### config.mk
export PLATFORM = ihp-sg13g2
export DESIGN_NAME = code_padlock
export DESIGN_NICKNAME = d
export VERILOG_FILES = /design/src/rtl/padlock_pkg.sv /design/src/rtl/button_edge_detect.sv /design/src/rtl/code_padlock.sv
export SDC_FILE = /design/constraint.sdc
export NUM_CORES = 1
export LEC_CHECK = 0
export ABC_AREA = 1
export BUFFER_PORTS_ARGS = -buffer_cell sg13g2_buf_2
export CORE_MARGIN = 25
export CORE_UTILIZATION = 50
export CTS_CLUSTER_DIAMETER = 100
export DETAILED_ROUTE_END_ITERATION = 8
export MAX_ROUTING_LAYER = Metal4
export PLACE_DENSITY = 0.84
export SLEW_MARGIN = 20
export SYNTH_ARGS = -nofsm -noshare
export SYNTH_HDL_FRONTEND = slang
export SYNTH_SLANG_ARGS = --single-unit
### constraint.sdc
create_clock -name clk -period 1.1 [get_ports clk]
set_input_delay 0.22 -clock clk [delete_from_list [all_inputs] [get_ports clk]]
set_output_delay 0.22 -clock clk [all_outputs]
set_load 0.005 [all_outputs]
### src/rtl/padlock_pkg.sv
// Shared types and helpers for the code padlock.
// Build option: PADLOCK_LOCKOUT_EN enables the failed-attempt lockout with alarm.
package padlock_pkg;

   localparam int DIGIT_W = 4;

   typedef enum logic [1:0] {
      ENTRY    = 2'd0,
      UNLOCKED = 2'd1,
      LOCKOUT  = 2'd2
   } state_e;

   // Digit k of a packed code (digit 0 in the low nibble); up to 8 digits.
   function automatic logic [DIGIT_W-1:0] code_digit(input logic [8*DIGIT_W-1:0] code,
                                                      input logic [3:0]           idx);
      code_digit = '0;
      for (int k = 0; k < 8; k++) begin
         if (idx == 4'(k)) code_digit = code[k*DIGIT_W +: DIGIT_W];
      end
   endfunction

endpackage

### src/rtl/button_edge_detect.sv
// Rising-edge detection for the digit buttons and the open request.
// Edges are suppressed for the first cycle after reset so that inputs held
// high through reset release never register as a press or request.
module button_edge_detect #(
   parameter int NUM_BUTTONS = 10
) (
   input  logic                   clk,
   input  logic                   rst,
   input  logic [NUM_BUTTONS-1:0] buttons,
   input  logic                   open,
   output logic                   press_valid,
   output logic                   press_multi,
   output logic [3:0]             press_idx,
   output logic                   open_req
);

   logic [NUM_BUTTONS-1:0] prev_buttons_q, prev_buttons_d;
   logic                   prev_open_q, prev_open_d;
   logic                   armed_q, armed_d;
   logic [NUM_BUTTONS-1:0] rise;

   // Next values of the history registers.
   always_comb begin
      prev_buttons_d = buttons;
      prev_open_d    = open;
      armed_d        = 1'b1;
   end

   // History registers; cleared by reset.
   always_ff @(posedge clk or posedge rst) begin
      if (rst) begin
         prev_buttons_q <= '0;
         prev_open_q    <= 1'b0;
         armed_q        <= 1'b0;
      end else begin
         prev_buttons_q <= prev_buttons_d;
         prev_open_q    <= prev_open_d;
         armed_q        <= armed_d;
      end
   end

   // Edge decode: any rise is a press, more than one rise marks it invalid,
   // the index reports the lowest rising button.
   always_comb begin
      rise        = armed_q ? (buttons & ~prev_buttons_q) : '0;
      press_valid = |rise;
      press_multi = (rise & (rise - 1'b1)) != '0;
      press_idx   = '0;
      for (int i = NUM_BUTTONS - 1; i >= 0; i--) begin
         if (rise[i]) press_idx = 4'(i);
      end
      open_req    = armed_q && open && !prev_open_q;
   end

endmodule

### src/rtl/code_padlock.sv
// Sequential code lock: digits are entered one press at a time, then an open
// request either unlocks for OPEN_CYCLES or counts as a failed attempt.
// Build option: PADLOCK_LOCKOUT_EN adds the tries counter, LOCKOUT state and
// alarm; without it a failure only clears the entry and alarm stays 0.
module code_padlock
   import padlock_pkg::*;
#(
   parameter int                      NUM_BUTTONS    = 10,
   parameter int                      CODE_LEN       = 4,
   parameter logic [4*CODE_LEN-1:0]   CODE           = 16'h9426,
   parameter int                      MAX_TRIES      = 3,
   parameter int                      OPEN_CYCLES    = 500,
   parameter int                      LOCKOUT_CYCLES = 1000
) (
   input  logic                   clk,
   input  logic                   reset,
   input  logic [NUM_BUTTONS-1:0] buttons,
   input  logic                   open,
   output logic                   lock,
   output logic                   alarm,
   output logic [3:0]             digit_count
);

   localparam int TIMER_MAX = (OPEN_CYCLES > LOCKOUT_CYCLES) ? OPEN_CYCLES : LOCKOUT_CYCLES;
   localparam int TIMER_W   = $clog2(TIMER_MAX + 1);
   localparam logic [3:0]  FULL_CNT = 4'(CODE_LEN);
   localparam logic [3:0]  SAT_CNT  = 4'(CODE_LEN + 1);
   localparam logic [31:0] CODE_EXT = 32'(CODE);

   logic       press_valid, press_multi, open_req;
   logic [3:0] press_idx;

   state_e               state_q, state_d;
   logic [TIMER_W-1:0]   timer_q, timer_d;
   logic [3:0]           count_q, count_d;
   logic                 mismatch_q, mismatch_d;
   logic                 lock_q, lock_d;
`ifdef PADLOCK_LOCKOUT_EN
   localparam int TRIES_W = (MAX_TRIES > 1) ? $clog2(MAX_TRIES) : 1;
   localparam logic [TRIES_W-1:0] LAST_TRY = TRIES_W'(MAX_TRIES - 1);
   logic [TRIES_W-1:0]   tries_q, tries_d;
   logic                 alarm_q, alarm_d;
`endif

   button_edge_detect #(.NUM_BUTTONS(NUM_BUTTONS)) u_edge (
      .clk         (clk),
      .rst         (reset),
      .buttons     (buttons),
      .open        (open),
      .press_valid (press_valid),
      .press_multi (press_multi),
      .press_idx   (press_idx),
      .open_req    (open_req)
   );

   // Next-state logic: entry accumulation, request evaluation, timed states.
   always_comb begin
      state_d    = state_q;
      timer_d    = timer_q;
      count_d    = count_q;
      mismatch_d = mismatch_q;
`ifdef PADLOCK_LOCKOUT_EN
      tries_d    = tries_q;
`endif
      case (state_q)
         ENTRY: begin
            // A request wins over a simultaneous press and sees the pre-press entry.
            if (open_req) begin
               count_d    = '0;
               mismatch_d = 1'b0;
               if (count_q == FULL_CNT && !mismatch_q) begin
                  state_d = UNLOCKED;
                  timer_d = TIMER_W'(OPEN_CYCLES);
`ifdef PADLOCK_LOCKOUT_EN
                  tries_d = '0;
`endif
               end else begin
`ifdef PADLOCK_LOCKOUT_EN
                  if (tries_q == LAST_TRY) begin
                     state_d = LOCKOUT;
                     timer_d = TIMER_W'(LOCKOUT_CYCLES);
                     tries_d = '0;
                  end else begin
                     tries_d = tries_q + 1'b1;
                  end
`endif
               end
            end else if (press_valid) begin
               // Wrong digits are only remembered; nothing visible changes until the request.
               if (press_multi || count_q >= FULL_CNT ||
                   press_idx != code_digit(CODE_EXT, count_q)) begin
                  mismatch_d = 1'b1;
               end
               if (count_q != SAT_CNT) count_d = count_q + 4'd1;
            end
         end
         UNLOCKED: begin
            timer_d    = timer_q - 1'b1;
            count_d    = '0;
            mismatch_d = 1'b0;
            if (timer_q == TIMER_W'(1)) state_d = ENTRY;
         end
`ifdef PADLOCK_LOCKOUT_EN
         LOCKOUT: begin
            timer_d    = timer_q - 1'b1;
            count_d    = '0;
            mismatch_d = 1'b0;
            if (timer_q == TIMER_W'(1)) state_d = ENTRY;
         end
`endif
         default: begin
            state_d    = ENTRY;
            count_d    = '0;
            mismatch_d = 1'b0;
         end
      endcase
      lock_d  = (state_d != UNLOCKED);
`ifdef PADLOCK_LOCKOUT_EN
      alarm_d = (state_d == LOCKOUT);
`endif
   end

   // State and registered outputs; reset returns to a locked, cleared entry.
   always_ff @(posedge clk or posedge reset) begin
      if (reset) begin
         state_q    <= ENTRY;
         timer_q    <= '0;
         count_q    <= '0;
         mismatch_q <= 1'b0;
         lock_q     <= 1'b1;
`ifdef PADLOCK_LOCKOUT_EN
         tries_q    <= '0;
         alarm_q    <= 1'b0;
`endif
      end else begin
         state_q    <= state_d;
         timer_q    <= timer_d;
         count_q    <= count_d;
         mismatch_q <= mismatch_d;
         lock_q     <= lock_d;
`ifdef PADLOCK_LOCKOUT_EN
         tries_q    <= tries_d;
         alarm_q    <= alarm_d;
`endif
      end
   end

   assign lock        = lock_q;
   assign digit_count = count_q;
`ifdef PADLOCK_LOCKOUT_EN
   assign alarm       = alarm_q;
`else
   assign alarm       = 1'b0;
`endif

endmodule

== Word-level counts from Yosys, hierarchy flattened ==
Cells that the tools add are included.
Word-level totals
  flip-flop bits (word level): 30
  memories: 0
  output and inout bits: 6
  memory bits (writable): 0
  memory bits (read-only): 0
  bits in latches: 0
Cells by class
  multiplexer cells: 37
  shift operators: 0
  bitwise logic cells: 3
  div/mod/pow operators: 0
  equality and inequality tests: 17
  order comparisons: 1
  multipliers: 0
  reductions and logical operators: 15
  add/sub/neg operators: 3
Operator list (number)
  two-way mux 4 bit: 24
  two-way mux 10 bit: 3
  AND 10 bit: 2
  case mux 10 bit (2 select lines): 1
  subtractor 10 x 1 -> 10 bit (second input constant): 2
  == test 4 x 3 -> 1 bit (second input constant): 4
  == test 10 x 1 -> 1 bit (second input constant): 1
  NOT 10 bit: 1
  nonzero test 10 bit: 1
  OR reduction 10 bit: 1
  inequality test 3 bit (second input constant): 3
  == test 4 x 2 -> 1 bit (second input constant): 2
  two-way mux 2 bit: 3
  adder 4 x 1 -> 4 bit (second input constant): 1
  == test 4 x 1 -> 1 bit (second input constant): 1
  greater-or-equal comparator 4 x 3 -> 1 bit (second input constant): 1
  logical NOT 4 bit: 1
  two-way mux 1 bit: 4
  inequality test 2 bit (second input constant): 2
  inequality test 4 x 3 -> 1 bit (second input constant): 1
  inequality test 4 bit: 1
  case mux 2 bit (2 select lines): 1
  AND reduction 2 bit: 2
  logical AND 1 bit: 3
  other kinds (8): 10

== Longest topological paths before layout ==
Gate-level depths: netlist of the first run.
  depth in word-level cells: 19
  depth in mapped cells: 17

== Cells and area by module ==
A second synthesis of the first run with hierarchy kept.
Unflattened totals
  cells, all modules: 177
  area total of the unflattened synthesis: 2743.4 µm²
By module, submodules not included
  code_padlock: times used 1, seq. area each 832.8 µm², area each 1642.0 µm², cells each 113
  button_edge_detect: times used 1, seq. area each 587.9 µm², area each 1101.3 µm², cells each 64

== Least setup slack after synthesis of the first run ==
Ideal clock, no wire load.
  path type: flip-flop to flip-flop
  start point: register u_edge.armed_q
  end point: register mismatch_q
  clock period less this slack: 1.175 ns
  data required time: 0.982 ns
  setup slack: -0.075 ns
  data arrival time: 1.057 ns
  cell stages (with the launch flop): 14
  buffers on the path: 1
  cell sequence: dfrbpq_1 buf_16 nand3_1 nand2_2 inv_1 o21ai_1 nand2_1 xnor2_1 nand2_1 nor2_2 nand3_1 nand2_1 nand2_1 nand2_1
Between the ends
  word-level cells in the longest chain between the ends: 15
  elaborated cells on any way between the ends: 25
  classes of those cells: add/sub: 1; eq/ne: 3; mux: 13; bitwise: 1; reduce/logical: 7
RTL lines
  start, declared: RTL line button_edge_detect.sv:19  | logic armed_q, armed_d;
  start signal, assigned: RTL line button_edge_detect.sv:38  | armed_q <= armed_d;
  two-way mux 10 bit: RTL line button_edge_detect.sv:45  | rise = armed_q ? (buttons & ~prev_buttons_q) : '0;
  two-way mux 4 bit (10 in a row): RTL line button_edge_detect.sv:50  | if (rise[i]) press_idx = 4'(i);
  inequality test 4 bit: RTL line code_padlock.sv:91  | press_idx != code_digit(CODE_EXT, count_q)) begin
  logical OR 1 bit: RTL line code_padlock.sv:90  | if (press_multi || count_q >= FULL_CNT ||
  inequality test 3 bit (no line)
  AND reduction 2 bit (no line)
  end signal, assigned: RTL line code_padlock.sv:139  | mismatch_q <= mismatch_d;
  end, declared: RTL line code_padlock.sv:36  | logic mismatch_q, mismatch_d;
Parallel ways exist; a longest one is shown, timed or not.
A chain may end at the register's enable or synchronous reset.

== Final worst setup path of the first run ==
Ends and elaborated chain as after synthesis.

==> results of run 1 <==
-- kinds of logic (layout without fill, tap and decap cells) --
family | count (synthesis) | after routing | share of synthesized area [%]
buffers and inverters | 34 | 119 | 8.490
AO/OA/AOI/OAI | 25 | 25 | 8.554
XOR/XNOR | 2 | 2 | 1.037
other | 2 | 2 | 0.5185
AND/OR/NAND/NOR | 94 | 94 | 30.65
flip-flops | 29 | 29 | 50.75
-- cell type report --
type / instances / area [um2]
Clock buffer: 13 / 159.7
Sequential cell: 29 / 1424
Timing Repair Buffer: 71 / 593.3
Multi-Input combinational cell: 121 / 1230
Tie cell: 2 / 14.52
Clock inverter: 3 / 16.33
Fill cell: 261 / 1677
Inverter: 32 / 194.1
-- worst max-delay path by stage --
stage / to / from / slack, ps
after floorplan: mismatch_q / u_edge.armed_q / -30
after global placement: mismatch_q / buttons[7] / -120
after detailed placement: mismatch_q / buttons[7] / -140
after CTS: mismatch_q / u_edge.armed_q / -110
after global routing: mismatch_q / u_edge.armed_q / -310
final: mismatch_q / u_edge.armed_q / -200
-- Yosys cell counts, types with 2 or more instances --
| cell | number |
|---|---|
| xnor2_1 | 2 |
| a21o_1 | 3 |
| nand3b_1 | 6 |
| nor2_1 | 12 |
| nor4_1 | 5 |
| nand2_1 | 32 |
| o21ai_1 | 15 |
| nor3_1 | 5 |
| nor3_2 | 3 |
| inv_2 | 3 |
| a21oi_1 | 6 |
| dfrbpq_1 | 29 |
| inv_1 | 28 |
| nand3_1 | 10 |
| nand4_1 | 3 |
| nand2b_1 | 3 |
| nor2_2 | 8 |
| nand2_2 | 5 |
-- power by group through the flow --
stage	Clock (mW)	Sequential [mW]	Combinational [mW]
global placement	0	1.40	0.132
global route	0.681	1.39	0.172
floorplan	0	1.40	0.0846
detailed placement	0	1.40	0.136
finish	0.612	1.39	0.153
CTS	0.626	1.39	0.143
-- registers in the layout (all words and copies together), names as in the netlist --
name,cells
state_q,1
u_edge.armed_q,1
lock,1
mismatch_q,1
u_edge.prev_open_q,1
u_edge.prev_buttons_q,10
timer_q,10
digit_count,4
-- layer usage --
metal   global-route usage, %  vias up  routed length (um)
Metal2                  13.11      614                2887
Metal5                      -        -                   0
Metal4                      0        0                 316
Metal1                      -      788                   -
Metal3                  6.905       62                2013
-- worst max-delay path: cells and delay by family (launching register included) --
kind / cells / cell delay [ps]
and+or+nand+nor: 10 / 800
DFF: 1 / 200
AOI/OAI and AO/OA: 1 / 110
buffers and inverters: 1 / 90
-- repair_timing --
item | CTS | global route
pin swaps | 1 | 14
setup buffers | 4 | 7
gates resized for setup | 5 | 23
setup endpoints to repair | 13 | 13
-- placed cells by master (no fill, tap or decap), drive strengths merged --
cell type | synthesis | routed
a21o | 3 | 3
a21oi | 6 | 6
a22oi | 1 | 1
buf | 2 | 84
dfrbpq | 29 | 29
inv | 32 | 35
nand2 | 37 | 37
nand2b | 3 | 3
nand3 | 10 | 10
nand3b | 6 | 6
nand4 | 3 | 3
nor2 | 20 | 20
nor2b | 1 | 1
nor3 | 8 | 8
nor4 | 5 | 5
o21ai | 15 | 15
or2 | 1 | 1
tiehi | 1 | 1
tielo | 1 | 1
xnor2 | 2 | 2
==> results.yml, run 1 <==
die:
  core-area_um2: 5309
  die_x_um: 124.8
  die_h_um: 124.8
  tap_cells: 0
  die_area_um2: 15580
  floorplan.initialDensity_pct: 52.73
  num_io_pins: 19
  num_rows: 19
global_routing:
  grt_pass1_vias: 1433
  grt_max_degree: 9
  grt_pass1_wl_um: 8200
  grt_antenna_before_repair: 0
  track_usage_pct: 6.692
  globalRouteOverflowTotal: 0
timing:
  drv_fanout: 0
  hold_viol_final: 0
  final.setup.tns_ps: -788.0
  worst_clock_skew_ps: 5.930
  min_period_ps: 1301
  slew_headroom_pct: 91.24
  period_share_pct: 118.3
  worst_slack_ps: -200.9
  timing.hold.ws_ps: 87.77
  rsz0062_at_grt: "yes"
  worstMarginPinSlew_ps: 219.8
  fmax_mhz: 768.7
  slew_violations: 0
  setup_viol: 8
cells_and_area:
  final_core_util_pct: 68.42
  design_area_um2: 3632
  nets: 279
  diodes: 0
  area_growth_pct: 29.75
  stdcell_count: 271
  drive_gt1_share_pct: 29.89
yosys:
  synthTopCellsByArea: "dfrbpq_1, nand2_1, inv_1"
  ys_warn_count: 1
  syn_nets: 199
  netlist_instances: 186
  yosysTopAreaCellShare_pct: 50.75
  ys_ff_latch: 29
  synthFlopType: "dfrbpq_1"
  avgSynthCellArea_um2: 15.05
  synth_area_um2: 2800
  yosys.area.top_type: "dfrbpq_1"
  yosysUniqueCellTypes: 26
  seq_area_frac_synth_pct: 50.75
clocking:
  clockRootBuffer: "buf_4"
  clk_latency_ps: 220
  htreeDepth: 3
  cts_hold_buf: 0
  path_clk_slew_ps: 40
  clock_sinks: 29
  clk_path_buf_depth: 2
  cts_made_buffers: 9
  cts_tree: "built"
drt:
  first_iter_violations: 104
  wirelength_um: 5217
  routedWlPerCell_um: 19.25
  drcViolationCount: 0
  dr.pass1.iters: 4
  vias: 1464
  final_antenna_net_count: 0
  vias_per_cell: 5.402
power:
  finalPower_mw: 2.158
  comb_power_share_pct: 7.1
  p_per_area_nw_per_um2: 594.0
  intPower_mw: 1.805
  sw_frac_of_total_pct: 16.36
  clock_power_share_pct: 28.4
  power.net_switching_mw: 0.3529
  worst_ir_drop_vdd_uv: 5265
  power.share.sequential_pct: 64.5
  p_leak_nw: 126.7
setup_path:
  rrSetupSlack_ps: -200
  crit_chain: "buf_8 > nand3b_1 > nand2_2 > o21ai_1 > nand3_1 > nor3_2 > nand2_2 > nor2_2 > nand3_1 > nand2_1 > nand2_1 > nand2_1"
  crit_fanout: 6
  critPathMaxStageDelay_ps: 200
  crit_slowest_cell: "dfrbpq_2"
  ff2ff_path_depth: 12
  cpMostUsedCell: "nand2_1"
  reg2reg_from: "u_edge.armed_q"
  worstSetupStartpointType: "register"
  crit_path_end_kind: "register"
  critPathRequiredTime_ps: 1200
  cp.arrival_ps: 1400
  critPathKind: "reg -> reg"
  r2r-end: "mismatch_q"
place:
  place_area_um2: 3279
  port_buffers: 17
  dpl.hpwl_um: 3684
  place.gp.congestion: 0.5847
  placed_cells: 246
  dpl_worst_slack_ps: -142.5
hold_path:
  hold_end: "u_edge.prev_open_q"
  min_path_cells: 1
  min_from: "open"
  worstHoldPathType: "in -> reg"
outcome:
  violations: "setup timing"
  status: "finished, violations left"
job:
  drv_cap: 0
(Power assumes the default switching activity.)
==> run 2, diff against run 1 <==
--- a/config.mk
+++ b/config.mk
@@ -5,14 +5,14 @@
 export SDC_FILE = /design/constraint.sdc
 export NUM_CORES = 1
 export LEC_CHECK = 0
-export ABC_AREA = 1
+export ABC_AREA = 0
 export BUFFER_PORTS_ARGS = -buffer_cell sg13g2_buf_2
 export CORE_MARGIN = 25
 export CORE_UTILIZATION = 50
 export CTS_CLUSTER_DIAMETER = 100
 export DETAILED_ROUTE_END_ITERATION = 8
 export MAX_ROUTING_LAYER = Metal4
-export PLACE_DENSITY = 0.84
+export PLACE_DENSITY_LB_ADDON = 0.15
 export SLEW_MARGIN = 20
 export SYNTH_ARGS = -nofsm -noshare
 export SYNTH_HDL_FRONTEND = slang
==> results.yml, run 2 <==
outcome:
  status: "completed"
yosys:
  ys_warn_count: 1
  synth_area_um2: 2771
  netlist_instances: 170
  avgSynthCellArea_um2: 16.30
  seq_area_frac_synth_pct: 51.28
  yosysTopAreaCellShare_pct: 51.28
  synthTopCellsByArea: "dfrbpq_1, nand2b_1, o21ai_1"
  synthFlopType: "dfrbpq_1"
  ys_top_cells_by_count: "dfrbpq_1, nand2b_1, o21ai_1"
  yosys.area.top_type: "dfrbpq_1"
  ys_ff_latch: 29
  syn_nets: 183
  yosysUniqueCellTypes: 27
  yosysMostFrequentCell: "dfrbpq_1"
setup_path:
  crit_fanout: 2
  r2r-end: "mismatch_q"
  critPathRequiredTime_ps: 1200
  crit_family: "simple AND/OR/NAND/NOR gates"
  crit_path_end_kind: "register"
  crit_slowest_cell: "dfrbpq_1"
  rrSetupSlack_ps: 10
  worstSetupStartpointType: "register"
  critPathMaxStageDelay_ps: 170
  crit_end: "mismatch_q"
  cp.arrival_ps: 1190
  reg2reg_from: "u_edge.prev_open_q"
  ff2ff_path_depth: 9
  cpMostUsedCell: "buf_1"
  crit_chain: "nand3b_1 > buf_1 > buf_1 > buf_1 > nand2b_1 > nor4_1 > o21ai_1 > nor4_2 > a21oi_1"
  crit_cells: 9
  critPathKind: "reg -> reg"
  critPathLaunch: "u_edge.prev_open_q"
  path_buf_inv: 3
drt:
  drcViolationCount: 0
  vias_per_cell: 5.963
  first_iter_violations: 141
  final_antenna_net_count: 0
  wl_metal2_um: 3011
  routedWlPerCell_um: 21.63
  wl_metal4_um: 290
  wirelength_um: 5299
  vias: 1461
  metal3_length_um: 1996
  dr.pass1.iters: 4
die:
  floorplan.initialDensity_pct: 52.19
  num_rows: 19
  die_h_um: 124.4
  core-area_um2: 5309
  die_area_um2: 15490
  num_io_pins: 19
  die_x_um: 124.4
  tap_cells: 0
timing:
  slew_headroom_pct: 91.71
  drv_fanout: 0
  worst_clock_skew_ps: 7.246
  rsz0062_at_grt: "yes"
  setup_viol: 0
  fmax_mhz: 917.8
  min_period_ps: 1090
  worstMarginPinSlew_ps: 207.8
  hold_viol_final: 0
  slew_violations: 0
  period_share_pct: 99.05
  worst_slack_ps: 10.47
clocking:
  cts_hold_buf: 0
  clockRootBuffer: "buf_4"
  cts_tree: "built"
  path_clk_slew_ps: 40
  clock_sinks: 29
  clk_path_buf_depth: 2
  htreeDepth: 3
  clk_latency_ps: 220
  cts_made_buffers: 9
global_routing:
  globalRouteOverflowTotal: 0
  track_usage_pct: 6.935
  grt_antenna_before_repair: 0
  grt_pass1_wl_um: 8848
  grt_pass1_vias: 1485
  grt_max_degree: 9
power:
  power.share.sequential_pct: 56.3
  p_per_area_nw_per_um2: 973.5
  clock_power_share_pct: 16.3
  power.net_switching_mw: 0.8828
  worst_ir_drop_vdd_uv: 7608
  sw_frac_of_total_pct: 25.68
  p_leak_nw: 132.8
  finalPower_mw: 3.437
  intPower_mw: 2.554
  comb_power_share_pct: 27.4
cells_and_area:
  fillers: 262
  diodes: 0
  area_growth_pct: 27.44
  final_common_cell: "buf_1"
  mostFrequentLayoutCells: "buf_1, dfrbpq_1, buf_2"
  drive_gt1_share_pct: 22.04
  nets: 257
place:
  dpl_worst_slack_ps: -129.7
  port_buffers: 17
  dpl.hpwl_um: 4199
  place.gp.congestion: 0.5851
hold_path:
  worstHoldPathType: "in -> reg"
job:
  drv_cap: 0
run 2: cell types whose count changed in the layout (fill, tap and decap cells not counted), sizes merged, moves of 5 or more:
cell,before,now
nand2b,3,16
nor2,20,14
nor2b,1,11
nand2,37,11
a21oi,6,11
buf,84,75
inv,35,9
run 2: layer usage:
layer / share of wire (%) / up-vias / global-route usage, %
Metal4: 5.5 / 0 / 0.1483
Metal3: 38 / 51 / 7.179
Metal1: - / 766 / -
Metal2: 57 / 644 / 13.40
Metal5: 0 / - / -
run 2: kinds of logic after synthesis:
kind of cell | after synthesis | synth area share (%)
simple gates | 87 | 28.95
compound gates | 35 | 12.70
flops | 29 | 51.28
buf+inv | 9 | 1.965
xor+xnor | 5 | 2.620
mux | 3 | 1.965
other cells | 2 | 0.5239
run 2: timing repair:
action	in CTS	in global routing
setup endpoints to repair	3	12
pin swaps	1	5
setup buffers	1	4
gates resized for setup	4	13
run 2: worst min-delay path by stage:
stage / from / endpoint / slack, ps / cells past startpoint
after floorplan: buttons[0] / u_edge.prev_buttons_q[0] / 250 / 0
after global placement: timer_q[5] / timer_q[5] / 270 / 1
after detailed placement: timer_q[9] / timer_q[9] / 290 / 1
after CTS: open / u_edge.prev_open_q / 90 / 1
after global routing: buttons[0] / u_edge.prev_buttons_q[0] / 70 / 1
final: buttons[7] / u_edge.prev_buttons_q[7] / 100 / 1
run 2: layout make-up:
class                      instances  area (um2)  share of cell area (%)
clock inverter                     3       16.33                  0.4625
multi-input combinational        130        1352                   38.28
timing repair buffer              66       557.0                   15.78
clock buffer                       9       130.6                   3.700
sequential                        29        1428                   40.44
tie                                2       14.52                  0.4111
inverter                           6       32.66                  0.9250
run 2: through the flow:
stage	util (%)	hold slack, ps	area (um2)	std cells	setup TNS [ps]
2_1_floorplan	-	252.2	2780	170	0
3_3_place_gp	61.65	266.7	3273	228	-439.0
3_5_place_dp	61.65	294.8	3273	228	-743.4
4_1_cts	64.90	89.61	3446	241	-1.036
5_1_grt	66.51	74.53	3531	245	-293.0
6_report	66.51	101.0	3531	245	0
run 2: power groups by stage:
stage / Sequential, mW / Clock [mW] / Combinational (mW)
floorplan: 1.92 / 0 / 0.555
global placement: 1.92 / 0 / 0.851
detailed placement: 1.93 / 0 / 0.885
CTS: 1.92 / 0.578 / 0.903
global route: 1.96 / 0.631 / 1.05
finish: 1.94 / 0.562 / 0.941
==> run 3, diff against run 2 <==
--- a/config.mk
+++ b/config.mk
@@ -8,12 +8,14 @@
 export ABC_AREA = 0
 export BUFFER_PORTS_ARGS = -buffer_cell sg13g2_buf_2
 export CORE_MARGIN = 25
-export CORE_UTILIZATION = 50
+export CORE_UTILIZATION = 51
 export CTS_CLUSTER_DIAMETER = 100
+export CTS_CLUSTER_SIZE = 6
 export DETAILED_ROUTE_END_ITERATION = 8
 export MAX_ROUTING_LAYER = Metal4
 export PLACE_DENSITY_LB_ADDON = 0.15
 export SLEW_MARGIN = 20
 export SYNTH_ARGS = -nofsm -noshare
 export SYNTH_HDL_FRONTEND = slang
+export SYNTH_HIERARCHICAL = 1
 export SYNTH_SLANG_ARGS = --single-unit
==> results.yml, run 3 <==
place:
  dpl.hpwl_um: 3714
  place.gp.congestion: 0.6004
  port_buffers: 17
outcome:
  violations: "setup timing"
  status: "finished, violations left"
timing:
  slew_violations: 0
  setup_viol: 3
  period_share_pct: 110.0
  worst_clock_skew_ps: 3.739
  hold_viol_final: 0
  fmax_mhz: 826.6
  slew_headroom_pct: 91.95
  rsz0062_at_grt: "yes"
  min_period_ps: 1210
  worstMarginPinSlew_ps: 201.8
  worst_slack_ps: -109.8
  final.setup.tns_ps: -143.6
  drv_fanout: 0
power:
  worst_ir_drop_vdd_uv: 6705
  comb_power_share_pct: 6.9
  sw_frac_of_total_pct: 15.93
  p_leak_nw: 136.0
  finalPower_mw: 2.091
  p_per_area_nw_per_um2: 636.3
  intPower_mw: 1.758
  power.net_switching_mw: 0.3330
  clock_power_share_pct: 26.8
  power.share.sequential_pct: 66.3
drt:
  wirelength_um: 4950
  dr.pass1.iters: 4
  final_antenna_net_count: 0
  vias: 1297
  routedWlPerCell_um: 22.20
  vias_per_cell: 5.816
  drcViolationCount: 0
  first_iter_violations: 90
yosys:
  yosys.area.top_type: "dfrbpq_1"
  yosysMostFrequentCell: "dfrbpq_1"
  netlist_instances: 163
  ys_ff_latch: 29
  avgSynthCellArea_um2: 16.85
  yosysTopAreaCellShare_pct: 51.72
  seq_area_frac_synth_pct: 51.72
  yosysUniqueCellTypes: 33
  ys_top_cells_by_count: "dfrbpq_1, o21ai_1, a21oi_1"
  synthFlopType: "dfrbpq_1"
  synthTopCellsByArea: "dfrbpq_1, o21ai_1, a21oi_1"
  syn_nets: 176
  ys_warn_count: 4
  synth_area_um2: 2747
setup_path:
  crit_path_end_kind: "register"
  cp.arrival_ps: 1310
  critPathRequiredTime_ps: 1200
  reg2reg_from: "u_edge/prev_buttons_q[7]"
  rrSetupSlack_ps: -110
  r2r-end: "mismatch_q"
  critPathLaunch: "u_edge/prev_buttons_q[7]"
  ff2ff_path_depth: 8
  worstSetupStartpointType: "register"
  critPathKind: "reg -> reg"
  crit_fanout: 4
hold_path:
  hold_end: "u_edge/prev_buttons_q[6]"
  min_path_cells: 1
  worstHoldPathType: "in -> reg"
  min_from: "buttons[6]"
die:
  core-area_um2: 5206
  floorplan.initialDensity_pct: 52.77
  num_rows: 19
  die_area_um2: 15230
  tap_cells: 0
  die_h_um: 123.4
  die_x_um: 123.4
  num_io_pins: 19
cells_and_area:
  final_common_cell: "buf_1"
  mostFrequentLayoutCells: "buf_1, dfrbpq_1, buf_2"
  nets: 235
  diodes: 0
  area_growth_pct: 19.62
  drive_gt1_share_pct: 19.73
clocking:
  cts_tree: "built"
  clock_sinks: 29
  clk_latency_ps: 220
  cts_hold_buf: 0
  clk_path_buf_depth: 2
  htreeDepth: 3
  path_clk_slew_ps: 40
  cts_made_buffers: 9
  clockRootBuffer: "buf_4"
global_routing:
  track_usage_pct: 6.673
  grt_pass1_wl_um: 8071
  grt_pass1_vias: 1356
  grt_max_degree: 9
  globalRouteOverflowTotal: 0
  grt_antenna_before_repair: 0
job:
  drv_cap: 0
## run 3: area by class of cell
class,instances,area (um2)
repair buffers,53,435.5
clock inverters,3,16.33
fillers,281,1920
clock buffers,9,130.6
tie cells,2,14.52
flip-flops and latches,29,1421
multi-input cells,118,1219
inverters,9,48.99
## run 3: worst max-delay path by stage
stage          slack, ps          to  cells after the start
6_report            -110  mismatch_q                      8
5_1_grt             -220  mismatch_q                      8
4_1_cts              -90  mismatch_q                      8
3_5_place_dp        -220  mismatch_q                      9
3_3_place_gp        -180  mismatch_q                      9
2_1_floorplan        -60  mismatch_q                      8
## run 3: power by group through the flow
stage | clock network [mW] | registers (mW) | logic (mW)
global route | 0.632 | 1.39 | 0.161
global placement | 0 | 1.40 | 0.132
detailed placement | 0 | 1.40 | 0.135
floorplan | 0 | 1.40 | 0.0755
CTS | 0.580 | 1.39 | 0.140
finish | 0.561 | 1.39 | 0.145
## run 3: kinds of logic (layout without fill, tap and decap cells)
kind of cell           count (synthesis)  after routing  share of synthesized area, %
AO/OA/AOI/OAI                         37             37                         13.07
XOR/XNOR                               5              5                         2.642
buffers and inverters                 14             74                         4.822
flip-flops                            29             29                         51.72
multiplexers                           1              1                        0.6606
other                                  2              2                        0.5284
AND/OR/NAND/NOR                       75             75                         26.55
## run 3: metal layers
layer	global-route usage (%)	vias up	wire length [um]
Metal1	-	711	-
Metal3	7.369	22	2107
Metal2	12.44	564	2726
Metal5	-	-	0
Metal4	0	0	115
## run 3: timing repair
action	in CTS	in global routing
cloned	0	0
endpoints found under the setup margin	4	17
setup buffers	3	1
pin swaps	6	5
hold endpoints to repair	0	0
resized for setup	1	6
## run 3: worst max-delay path, stage by stage (launching register included)
cell,delay [ps]
dfrbpq_1,180
nor2b_2,50
o21ai_1,170
a21o_1,160
nand4_1,100
a21o_1,130
or4_1,150
a22oi_1,80
o21ai_1,60
## run 3: stage by stage
stage / cells / worst slack [ps] / hold slack (ps) / util [%] / area, um2
2_1_floorplan: 163 / -59.37 / 252.2 / - / 2747
3_3_place_gp: 207 / -178.0 / 273.1 / 58.98 / 3070
3_5_place_dp: 207 / -217.3 / 280.4 / 58.98 / 3070
4_1_cts: 222 / -86.85 / 80.68 / 62.29 / 3242
5_1_grt: 223 / -215.5 / 65.59 / 63.12 / 3286
6_report: 223 / -109.8 / 89.62 / 63.12 / 3286
